## config.mk

```make
export PLATFORM = asap7
export DESIGN_NAME = dec_uart_reporter
export DESIGN_NICKNAME = d
export VERILOG_FILES = /design/src/rtl/dec_uart_reporter.sv
export SDC_FILE = /design/constraint.sdc
export NUM_CORES = 1
export LEC_CHECK = 0
export BUFFER_PORTS_ARGS = -buffer_cell BUFx2_ASAP7_75t_R
export CORE_MARGIN = 0.75
export CORE_UTILIZATION = 55
export CORNER = WC
export DETAILED_ROUTE_END_ITERATION = 7
export PLACE_DENSITY = 0.77
export SLEW_MARGIN = 25
export SYNTH_ARGS = -nofsm -noshare
export SYNTH_HDL_FRONTEND = slang
export SYNTH_SLANG_ARGS = --single-unit
```

## constraint.sdc

```tcl
# times in ps, capacitances in fF
create_clock -name clk -period 1050 [get_ports clk]
set_clock_uncertainty 10 [all_clocks]
set_input_delay 105 -clock clk [delete_from_list [all_inputs] [get_ports clk]]
set_output_delay 105 -clock clk [all_outputs]
set_load 5 [all_outputs]
```

## src/rtl/dec_uart_reporter.sv

```systemverilog
// Snapshots four ASCII decimal digits on a trigger and sends them over UART 8N1
// as one text record ending in CR LF, optionally without leading zeros.
module dec_uart_reporter #(
  parameter int CLK_HZ         = 27000000,
  parameter int BAUD           = 115200,
  parameter int BIT_CYCLES     = CLK_HZ / BAUD,
  parameter bit SUPPRESS_ZEROS = 1'b1
) (
  input  logic       clk,
  input  logic       rst_ni,
  input  logic [7:0] thousands,
  input  logic [7:0] hundreds,
  input  logic [7:0] tens,
  input  logic [7:0] units,
  input  logic       trigger,
  output logic       uart_tx,
  output logic       busy,
  output logic       done
);

  localparam int CNT_W = (BIT_CYCLES > 1) ? $clog2(BIT_CYCLES) : 1;
  localparam logic [CNT_W-1:0] CNT_LAST = CNT_W'(BIT_CYCLES - 1);
  localparam logic [2:0] LAST_BYTE = 3'd5;

  typedef enum logic [2:0] {
    IDLE,
    START,
    DATA,
    STOP,
    DONE
  } state_t;

  state_t           state;
  logic [CNT_W-1:0] cnt;
  logic [2:0]       bit_idx;
  logic [2:0]       byte_idx;
  logic [3:0][7:0]  digit_q;
  logic [7:0]       cur_byte;
  logic             cnt_last;

  // Record byte order: 0..3 are the digits, 4 is CR, 5 is LF.
  function automatic logic [2:0] start_index(input logic [7:0] th, input logic [7:0] hu,
                                             input logic [7:0] te);
    if (!SUPPRESS_ZEROS) return 3'd0;
    if (th != 8'h30)     return 3'd0;
    if (hu != 8'h30)     return 3'd1;
    if (te != 8'h30)     return 3'd2;
    return 3'd3;
  endfunction

  assign cnt_last = (cnt == CNT_LAST);

  // NOTE: every signal gets a default at the top of always_comb so no latch is inferred.
  always_comb begin
    cur_byte = 8'h0A;
    case (byte_idx)
      3'd0, 3'd1, 3'd2, 3'd3: cur_byte = digit_q[byte_idx[1:0]];
      3'd4:                   cur_byte = 8'h0D;
      default:                cur_byte = 8'h0A;
    endcase
  end

  // uart_tx is registered, so each state drives the line from the edge after it is
  // entered; this gives the one-cycle trigger-to-start-bit latency.
  // NOTE: sequential state uses non-blocking assignments only, so all registers
  // update together from the pre-edge values.
  always_ff @(posedge clk or negedge rst_ni) begin
    if (!rst_ni) begin
      state    <= IDLE;
      cnt      <= '0;
      bit_idx  <= '0;
      byte_idx <= '0;
      // NOTE: the snapshot is only four bytes of flops, so it is reset along with
      // the control state rather than left as an unreset memory.
      digit_q  <= '0;
      uart_tx  <= 1'b1;
      busy     <= 1'b0;
      done     <= 1'b0;
    end else begin
      case (state)
        IDLE: begin
          uart_tx <= 1'b1;
          done    <= 1'b0;
          if (trigger) begin
            digit_q[0] <= thousands;
            digit_q[1] <= hundreds;
            digit_q[2] <= tens;
            digit_q[3] <= units;
            byte_idx   <= start_index(thousands, hundreds, tens);
            cnt        <= '0;
            bit_idx    <= '0;
            busy       <= 1'b1;
            state      <= START;
          end
        end

        START: begin
          uart_tx <= 1'b0;
          if (cnt_last) begin
            cnt     <= '0;
            bit_idx <= '0;
            state   <= DATA;
          end else begin
            cnt <= cnt + 1'b1;
          end
        end

        DATA: begin
          uart_tx <= cur_byte[bit_idx];
          if (cnt_last) begin
            cnt     <= '0;
            bit_idx <= bit_idx + 3'd1;
            if (bit_idx == 3'd7) state <= STOP;
          end else begin
            cnt <= cnt + 1'b1;
          end
        end

        STOP: begin
          uart_tx <= 1'b1;
          if (cnt_last) begin
            cnt <= '0;
            if (byte_idx == LAST_BYTE) begin
              state <= DONE;
            end else begin
              byte_idx <= byte_idx + 3'd1;
              state    <= START;
            end
          end else begin
            cnt <= cnt + 1'b1;
          end
        end

        DONE: begin
          uart_tx <= 1'b1;
          done    <= 1'b1;
          busy    <= 1'b0;
          state   <= IDLE;
        end

        default: begin
          uart_tx <= 1'b1;
          busy    <= 1'b0;
          done    <= 1'b0;
          state   <= IDLE;
        end
      endcase
    end
  end

endmodule

```

==> summary.md, run 1 <==
| Metric | Value |
|---|---|
| Maximum vdd drop | 970 µV |
| CTS H-tree depth | 2 |
| Clk slew on worst S/H paths | 68 ps |
| Max-slew violations | 0 |
| CTS max path bufs | 2 |
| DIE HEIGHT | 10.4 µm |
| Non-filler instance count after layout | 462 |
| Syn Area/Cell | 0.138 µm² |
| Layout cell share with drive strength beyond 1 | 24.4% |
| Routed Antenna Nets | 0 |
| First-pass GRT wire length | 1300 µm |
| Core outline area | 76.0 µm² |
| Post-CTS sizing | 0 |
| Drt drc | 0 |
| Width of the die | 10.4 µm |
| Worst r2r path cells | 6 |
| Int Pwr | 0.122 mW |
| Origin of the critical flop-to-flop path | state[2] |
| Outcome | finished, final reports clean |
| Fmax | 1810 MHz |
| CTS buffer count | 5 |
| Post-DP HPWL | 599 µm |
| Mapped Cells | 312 |
| Setup violators final | 0 |
| Crit Path Max Fanout | 16 |
| Power share of the clock group | 12.4% |
| Lkg Pwr | 474 nW |
| Hold Path Class | input pin to asynchronous set/reset pin |
| Post-synthesis sequential area ratio | 45.7% |
| Cell Area, Synth | 43.1 µm² |
| Final period utilization | 52.6% |
| Final Hold Fails | 0 |
| R2R Setup Slk | 498 ps |
| CTS tree | done |
| DR vias | 3029 |
| FF-to-FF End | cnt[7] |
| Diodes inserted | 0 |
| Largest net degree at the start of global routing | 35 |
| Post-CTS Setup Bufs | 0 |
| Layout area overhead | 16.1% |
| Critical path endpoint category | flop |
| Drt first pass iters | 4 |
| Most used DFF post-synth | DFFASRHQNx1 |
| Synth area leaders | DFFASRHQNx1, AO21x1, NOR2x1, NAND2x1, AND3x1 |
| Smallest hold slack | 21.2 ps |
| Fraction of registers with async set/reset | 100% |
| NetSw | 0.0641 mW |
| Full die area | 107 µm² |
| Post-synth top area cell | DFFASRHQNx1 |
| DR iter-0 viols | 40 |
| Max-cap violations | 0 |
| Clock sink count | 52 |
| Top cell type's share of synthesized area | 45.7% |
| Startpoint Class | flop |
| Sw Share | 34.3% |
| Slew @ Worst Pin | 227 ps |
| Seq pwr share | 45.8% |
| Final nets | 432 |
| Hold_buf cts | 0 |
| Post-synth cell types | 33 |
| Warnings, synthesis | 1 |
| GRT Residual Overflow | 0 |
| Yosys reg bits | 52 |
| Total GRT Usage | 9.22% |
| Ratio of total power to cell area | 3740 nW/µm² |
| Routed WL | 782 µm |
| Total negative slack | 0 ps |
| Final min period | 552 ps |
| Fill cells | 438 |
| Port-buffer cells | 37 |
| Worst Path Arrival | 603 ps |
| Starting Density | 56.7% |
| RSZ-0062 raised after global routing | no |
| Std cell rows | 32 |
| Later-pin clock latency in the skew report | 86 ps |
| Io pins | 38 |
| Vias in the first global route | 2799 |
| Kind of critical path | flop to flop |
| Crit path required time | 1101 ps |
| Routed wire length per instance | 1.69 µm |
| Cells after DPL | 450 |
| Rel. slew slack | 29.2% |
| Root Driver | BUFx2 |
| Total power | 0.187 mW |
| Vias per inst | 6.56 |
| Combinational share of power | 41.8% |
| Global placement routability congestion | 0.587 |
placed cells by master, fill, tap and decap left out, drive strengths merged, types with 9 or more instances in the layout:
cell,instances
DFFASRHQN,52
AO21,46
OA21,9
TIEHI,52
BUF,52
OA211,10
NAND2,19
OR3,14
INV,31
NOR2,38
AND3,17
AND2,14
cells in the mapped netlist (all sizes together) (2+ instances only):
cell type / instances
XNOR2: 4
AOI21: 6
INV: 30
OR2: 2
AND3: 17
AO21: 46
OR5: 3
AND2: 14
NOR2: 38
OA211: 10
OR4: 7
BUF: 18
OR3: 14
OA21: 9
DFFASRHQN: 52
NAND2: 19
AND4: 7
OAI21: 7
cell type report:
type	instances	area (µm²)	share of cell area, %
Multi-Input combinational cell	211	20.6	41.1
Sequential cell	52	19.7	39.4
Timing Repair Buffer	45	3.51	7.02
Tie cell	52	2.27	4.54
Tap cell	64	1.87	3.73
Inverter	30	1.34	2.68
Clock buffer	7	0.714	1.43
Clock inverter	1	0.0729	0.146
registers in the layout, summed over array words and instances, names as in the netlist:
name      cells
digit_q      32
cnt           8
bit_idx       3
byte_idx      3
state         3
busy          1
done          1
uart_tx       1
worst max-delay path, cell delays in order (launching register included):
cell	delay, ps
DFFASRHQNx1	176
INVx1	63
AO21x2	59
OR5x1	95
OR4x1	71
XNOR2x1	23
AND2x4	30
power by group through the flow:
stage / Sequential [mW] / Combinational [mW] / Clock, mW
2_1_floorplan: 0.0829 / 0.0702 / 0
3_3_place_gp: 0.0884 / 0.0740 / 0
3_5_place_dp: 0.0888 / 0.0745 / 0
4_1_cts: 0.0874 / 0.0748 / 0.0236
5_1_grt: 0.0870 / 0.0823 / 0.0248
6_report: 0.0857 / 0.0782 / 0.0231
metal layers:
metal / global-route usage [%] / part of all wire, % / vias up / wire [µm]
M1: - / - / 1180 / -
M2: 23.7 / 41 / 1635 / 321
M3: 17.1 / 47 / 188 / 368
M4: 1.86 / 8.4 / 26 / 66
M5: 2.64 / 3.2 / 0 / 25
M6: 0 / 0 / 0 / 0
M7: 0 / 0 / - / 0
cell families after synthesis:
group	synth area share [%]
flip-flops	45.7
XOR/XNOR	1.52
buffers and inverters	6.52
AO/OA/AOI/OAI	20.7
other	0.101
AND/OR/NAND/NOR	25.5
per-stage QoR:
step	setup slack [ps]	area, µm²	util (%)
after floorplan	591	45.4	-
after global placement	494	48.7	64.1
after detailed placement	485	48.7	64.1
after CTS	475	49.5	65.1
after global routing	484	50.1	65.8
final	498	50.1	65.8
worst max-delay path by stage:
stage,from,endpoint,slack [ps]
3_5_place_dp,byte_idx[0],uart_tx,485
2_1_floorplan,state[1],cnt[7],591
5_1_grt,state[2],cnt[7],484
3_3_place_gp,byte_idx[0],uart_tx,494
6_report,state[2],cnt[7],498
4_1_cts,byte_idx[0],uart_tx,475
No activity file was read; power rests on OpenSTA's default activity.
==> run 2, diff against run 1 <==
--- a/config.mk
+++ b/config.mk
@@ -7,10 +7,10 @@
 export LEC_CHECK = 0
 export BUFFER_PORTS_ARGS = -buffer_cell BUFx2_ASAP7_75t_R
 export CORE_MARGIN = 0.75
-export CORE_UTILIZATION = 55
+export CORE_UTILIZATION = 53
 export CORNER = WC
 export DETAILED_ROUTE_END_ITERATION = 7
-export PLACE_DENSITY = 0.77
+export PLACE_DENSITY = 0.78
 export SLEW_MARGIN = 25
 export SYNTH_ARGS = -nofsm -noshare
 export SYNTH_HDL_FRONTEND = slang
==> constraint.sdc (replaced) <==
# times in ps, capacitances in fF
create_clock -name clk -period 490 [get_ports clk]
set_clock_uncertainty 10 [all_clocks]
set_input_delay 49 -clock clk [delete_from_list [all_inputs] [get_ports clk]]
set_output_delay 49 -clock clk [all_outputs]
set_load 5 [all_outputs]
==> run 2 against run 1 <==
Effect of this change: critical path depth is the same; cell area is 11% higher; combinational power increased by 130%; non-clock buffer count increased by 76; fmax rose by 16%; wire length grew 13%; critical path type unchanged.
==> summary.md, run 2 (same netlist as run 1, synthesis figures left out) <==
| Metric | Value |
|---|---|
| Drt first pass iters | 4 (unchanged) |
| CTS max path bufs | 2 (unchanged) |
| Std cell rows | 33 (+3.1%) |
| Core outline area | 79.9 µm² (+5.0%) |
| Routed wire length per instance | 1.64 µm (-3.1%) |
| Root Driver | BUFx2 |
| Later-pin clock latency in the skew report | 88 ps (+2 ps) |
| Largest regs | digit_q: 32 flops, cnt: 8 flops |
| Startpoint Class | flop |
| Cells on Worst Hold Path | 3 |
| Most frequent cells in the layout | BUFx2, DFFASRHQNx1, TIEHIx1, AO21x1, NOR2x1 |
| Starting Density | 54.0% (-2.7 points) |
| Setup violators final | 0 (unchanged) |
| Routed Antenna Nets | 0 (unchanged) |
| Hold_buf cts | 67 (+67) |
| Lkg Pwr | 539 nW (+14%) |
| Most common cell after layout, fill and taps aside | BUFx2 |
| Busiest grt layer | M2 |
| Final period utilization | 97.3% (+45 points) |
| Hold Path Class | input pin to flop |
| Io pins | 38 (unchanged) |
| Global placement routability congestion | 0.597 (+1.7%) |
| FF-to-FF End | cnt[7] |
| Diodes inserted | 0 (unchanged) |
| Seq. cell area | 19.7 µm² (unchanged) |
| Worst r2r path cells | 6 (unchanged) |
| Crit Path Max Fanout | 5 (-11) |
| First-pass GRT wire length | 1440 µm (+11%) |
| Slew @ Worst Pin | 142 ps (-84.9 ps) |
| Grt M4 use | 2.02% (+0.16 points) |
| Clock sink count | 52 (unchanged) |
| Max reg flops | 32 (unchanged) |
| Layout area overhead | 28.3% |
| RSZ-0062 raised after global routing | no |
| Fmax | 2100 MHz (+16%) |
| Max-slew violations | 0 (unchanged) |
| Critical path endpoint category | flop |
| Total negative slack | 0 ps (unchanged) |
| Post-DP HPWL | 611 µm (+2.1%) |
| GRT Residual Overflow | 0 (unchanged) |
| Post-CTS Setup Bufs | 0 (unchanged) |
| Clk slew on worst S/H paths | 67 ps (about the same) |
| Kind of critical path | flop to flop |
| Layout cell share with drive strength beyond 1 | 36.5% (+12 points) |
| Vias in the first global route | 3171 (+13%) |
| Full die area | 111 µm² (+3.2%) |
| DIE HEIGHT | 10.5 µm (+1.6%) |
| DR vias | 3487 (+15%) |
| Placement Cell Area | 49.8 µm² (+2.1%) |
| Drt drc | 0 (unchanged) |
| Rel. slew slack | 55.7% (+27 points) |
| Design area | 55.3 µm² (+11%) |
| Vias per inst | 6.46 (-1.5%) |
| Maximum vdd drop | 2050 µV (+110%) |
| Worst Path Arrival | 529 ps (-74 ps) |
| Max-cap violations | 0 (unchanged) |
| Origin of the critical flop-to-flop path | state[0] |
| CTS tree | done |
| Crit path required time | 542 ps (-559 ps) |
| M3 GRT Util | 21.0% (+3.9 points) |
| HP Start | trigger |
| Hold Path Sink | byte_idx[2] |
| Routed WL | 886 µm (+13%) |
| R2R Setup Slk | 13 ps (-485 ps) |
| Fill cells | 418 (-4.6%) |
| Final nets | 508 (+18%) |
| Largest net degree at the start of global routing | 39 (+11%) |
| Final Core Density | 69.3% (+3.5 points) |
| Width of the die | 10.5 µm (+1.6%) |
| CTS H-tree depth | 2 (unchanged) |
| CTS buffer count | 5 (unchanged) |
| Final min period | 477 ps (-75.0 ps) |
| Top reg by flops | digit_q |
| GR Layer Usage M2 | 23.7% (about the same) |
| Total GRT Usage | 10.0% (+0.83 points) |
| Area occupied by multi-input gates | 20.6 µm² (unchanged) |
| Outcome | finished, final reports clean |
| Final Hold Fails | 0 (unchanged) |
| Port-buffer cells | 37 (unchanged) |
| Ratio of total power to cell area | 7290 nW/µm² (+95%) |
| DR iter-0 viols | 103 (+160%) |
| Post-CTS sizing | 0 (unchanged) |
-- run 2: report_power, final --
group	total (mW)	switching [mW]	internal, mW	leakage (nW)
registers	0.182	0.0353	0.146	118
logic	0.179	0.0774	0.101	413
clock network	0.0429	0.0304	0.0125	8.37
total	0.403	0.143	0.260	539
-- run 2: final cells by class --
class                   instances  share of cell area, %
clock buffers                   7                  0.922
clock inverters                 1                  0.184
inverters                      30                   2.42
multi-input cells             211                   37.1
flip-flops and latches         52                   35.6
well taps                      66                   3.48
tie cells                      52                   4.11
repair buffers                121                   16.1
-- run 2: layer usage --
metal / up-vias / routed length, µm
M7: - / 0
M6: 0 / 0
M5: 0 / 17
M4: 28 / 87
M3: 256 / 450
M2: 1871 / 330
M1: 1332 / -
-- run 2: how the worst max path moves through the flow --
stage          startpoint     end  slack [ps]  cells past startpoint
6_report         state[0]  cnt[7]          13                      6
5_1_grt          state[0]  cnt[7]           1                      6
4_1_cts          state[0]  cnt[7]          13                      6
2_1_floorplan    state[1]  cnt[7]          31                      7
3_5_place_dp     state[0]  cnt[7]          25                      6
3_3_place_gp     state[0]  cnt[7]          27                      6
-- run 2: critical path, cell delays in order, from the launching register on --
cell and delay [ps]:
DFFASRHQNx1 134, AND2x4 47, AO21x2 43, OR5x1 95, OR4x1 71, XNOR2x1 23
AND2x4 30
-- run 2: per-stage QoR --
| step | instances | hold slack [ps] | setup WS [ps] | power [mW] |
|---|---|---|---|---|
| after floorplan | 363 | -3.84 | 31.2 | 0.327 |
| after global placement | 464 | 75.0 | 27.0 | 0.350 |
| after detailed placement | 464 | 75.5 | 24.6 | 0.352 |
| after CTS | 539 | 4.22 | 12.8 | 0.400 |
| after global routing | 540 | 1.81 | 1.33 | 0.417 |
| final | 540 | 9.11 | 13.1 | 0.403 |
==> run 3, diff against run 2 <==
--- a/config.mk
+++ b/config.mk
@@ -11,7 +11,7 @@
 export CORNER = WC
 export DETAILED_ROUTE_END_ITERATION = 7
 export PLACE_DENSITY = 0.78
-export SLEW_MARGIN = 25
+export RECOVER_POWER = 50
 export SYNTH_ARGS = -nofsm -noshare
 export SYNTH_HDL_FRONTEND = slang
 export SYNTH_SLANG_ARGS = --single-unit
==> constraint.sdc (replaced) <==
# times in ps, capacitances in fF
create_clock -name clk -period 490 [get_ports clk]
set_clock_uncertainty 10 [all_clocks]
set_input_delay 73.5 -clock clk [delete_from_list [all_inputs] [get_ports clk]]
set_output_delay 73.5 -clock clk [all_outputs]
set_load 5 [all_outputs]
==> run 3 against run 2 <==
Effect of this change: critical path depth is the same; clock power shrank 11%; global-route usage shrank 0.29 points; utilization shrank 3.4 points; highest routed layer unchanged; setup slack gained 1.3 ps; clock-buffer cell count shrank 2; hold slack gained 3.6 ps; wire length shrank 4.4%; via count shrank 6.1%; fmax grew 0.27%; non-clock buffer count shrank 35.
==> summary.md, run 3 (same netlist as run 1, synthesis figures left out) <==
| Metric | Value |
|---|---|
| Ratio of total power to cell area | 7480 nW/µm² (+2.7%) |
| Final min period | 476 ps (-1.28 ps) |
| CP top delay family | simple AND/OR/NAND/NOR gates |
| Drt first pass iters | 4 (unchanged) |
| Largest regs | digit_q: 32 flops, cnt: 8 flops |
| DIE HEIGHT | 10.5 µm (unchanged) |
| Width of the die | 10.5 µm (unchanged) |
| CTS tree | done |
| Port-buffer cells | 37 (unchanged) |
| Drt drc | 0 (unchanged) |
| Rel. slew slack | 49.0% (-6.7 points) |
| Max stage delay on crit path | 130 ps (-4 ps) |
| FF-to-FF End | cnt[7] |
| Area occupied by multi-input gates | 20.6 µm² (unchanged) |
| Later-pin clock latency in the skew report | 85 ps (-4 ps) |
| Critical Path, Cell by Cell | AND2x4, AO21x2, OR5x1, OR4x1, XNOR2x1, AND2x4 |
| Max-cap violations | 0 (unchanged) |
| Worst r2r path cells | 6 (unchanged) |
| Clock sink count | 52 (unchanged) |
| Routed WL | 847 µm (-4.4%) |
| Total GRT Usage | 9.76% (-0.29 points) |
| Seq. cell area | 19.7 µm² (unchanged) |
| Stages on the worst setup path | 6 (unchanged) |
| Final period utilization | 97.1% (-0.26 points) |
| Max reg flops | 32 (unchanged) |
| Final nets | 473 (-6.9%) |
| Vias in the first global route | 3005 (-5.2%) |
| Maximum vdd drop | 1900 µV (-7.6%) |
| Layout area overhead | 22.0% |
| RSZ-0062 raised after global routing | no |
| Placement Cell Area | 49.8 µm² (unchanged) |
| CTS max path bufs | 2 (unchanged) |
| Global placement routability congestion | 0.600 (+0.54%) |
| Post-CTS sizing | 0 (unchanged) |
| CTS buffer count | 5 (unchanged) |
| First-pass GRT wire length | 1400 µm (-3.1%) |
| Kind of critical path | flop to flop |
| R2R Setup Slk | 14 ps (about the same) |
| Crit path required time | 542 ps (about the same) |
| Most frequent cells in the layout | BUFx2, DFFASRHQNx1, TIEHIx1, AO21x1, NOR2x1 |
| Full die area | 111 µm² (unchanged) |
| Io pins | 38 (unchanged) |
| Diodes inserted | 0 (unchanged) |
| Layout cell share with drive strength beyond 1 | 31.1% (-5.4 points) |
| Core outline area | 79.9 µm² (unchanged) |
| Critical path endpoint category | flop |
| DR vias | 3276 (-6.1%) |
| Fmax | 2100 MHz (+0.27%) |
| Most common cell after layout, fill and taps aside | BUFx2 |
| Starting Density | 54.0% (unchanged) |
| Lkg Pwr | 504 nW (-6.5%) |
| Slowest stage cell on the critical path | DFFASRHQNx1 |
| Routed Antenna Nets | 0 (unchanged) |
| CP Launch Point | state[1] |
| Crit Path Max Fanout | 5 (unchanged) |
| Std cell rows | 33 (unchanged) |
| Total negative slack | 0 ps (unchanged) |
| Slew @ Worst Pin | 163 ps (+21.4 ps) |
| Vias per inst | 6.51 (+0.86%) |
| Worst Setup EP | cnt[7] |
| Max-slew violations | 0 (unchanged) |
| GRT Residual Overflow | 0 (unchanged) |
| Outcome | finished, final reports clean |
| WP buf/inv | 0 (unchanged) |
| Root Driver | BUFx2 |
| Worst Path Arrival | 527 ps (-2 ps) |
| Clk slew on worst S/H paths | 67 ps (about the same) |
| Most frequent CP cell | AND2x4 |
| Top reg by flops | digit_q |
| Setup violators final | 0 (unchanged) |
| Origin of the critical flop-to-flop path | state[1] |
| Final Hold Fails | 0 (unchanged) |
| Post-DP HPWL | 625 µm (+2.3%) |
| Startpoint Class | flop |
| Hold Path Class | input pin to asynchronous set/reset pin |
| Fill cells | 442 (+5.7%) |
| Largest net degree at the start of global routing | 39 (unchanged) |
| Routed wire length per instance | 1.68 µm (+2.6%) |
| CTS H-tree depth | 2 (unchanged) |
| DR iter-0 viols | 105 (+1.9%) |
| Design area | 52.6 µm² (-5.0%) |
## run 3: cell types whose count changed in the layout (fill, tap and decap cells not counted)
cell   delta
INVx3     +1
BUFx3     -1
BUFx2    -36
INVx5     -1
## run 3: power breakdown
part           internal (mW)  switching (mW)  leakage, nW  total [mW]
sequential             0.146          0.0348          118       0.181
clock                0.00902          0.0290         5.78      0.0380
combinational         0.0983          0.0757          380       0.174
total                  0.254           0.140          504       0.394
## run 3: worst min path at each step
stage / end / cells after the start
global placement: cnt[6] / 1
floorplan: uart_tx / 0
finish: byte_idx[1] / 2
detailed placement: cnt[6] / 1
CTS: bit_idx[1] / 2
global route: bit_idx[1] / 2
## run 3: metal layers
metal	GRT usage (%)	wire [µm]	vias to the layer above
M7	0	0	-
M6	0	0	0
M5	2.07	18	0
M4	2.50	86	34
M3	20.1	434	207
M2	23.0	307	1774
M1	-	-	1261
## run 3: metrics by stage
| stage | utilization, % | setup slack [ps] | hold WS, ps | power, mW | instances |
|---|---|---|---|---|---|
| final | 65.9 | 14.4 | 12.7 | 0.394 | 503 |
| after global routing | 65.9 | 3.80 | 12.8 | 0.408 | 503 |
| after CTS | 65.8 | 9.58 | 14.0 | 0.393 | 502 |
| after detailed placement | 62.3 | 23.6 | 88.8 | 0.352 | 464 |
| after global placement | 62.3 | 27.3 | 88.3 | 0.350 | 464 |
| after floorplan | - | 31.2 | 20.7 | 0.327 | 363 |
## run 3: worst reg2reg max path: stages (launching register included)
cell         delay (ps)
DFFASRHQNx1         130
AND2x4               48
AO21x2               44
OR5x1                96
OR4x1                72
XNOR2x1              23
AND2x4               30
## run 3: what timing repair did
action                                  4_1_cts  5_1_grt
hold buffers                                 32        0
endpoints found under the setup margin        0        1
setup buffers                                 0        1
endpoints found under the hold margin        51        0
## run 3: layout make-up
type	count	share of cell area (%)
Inverter	30	2.55
Timing Repair Buffer	86	12.1
Multi-Input combinational cell	211	39.1
Sequential cell	52	37.5
Clock inverter	1	0.139
Tap cell	66	3.66
Clock buffer	5	0.693
Tie cell	52	4.32
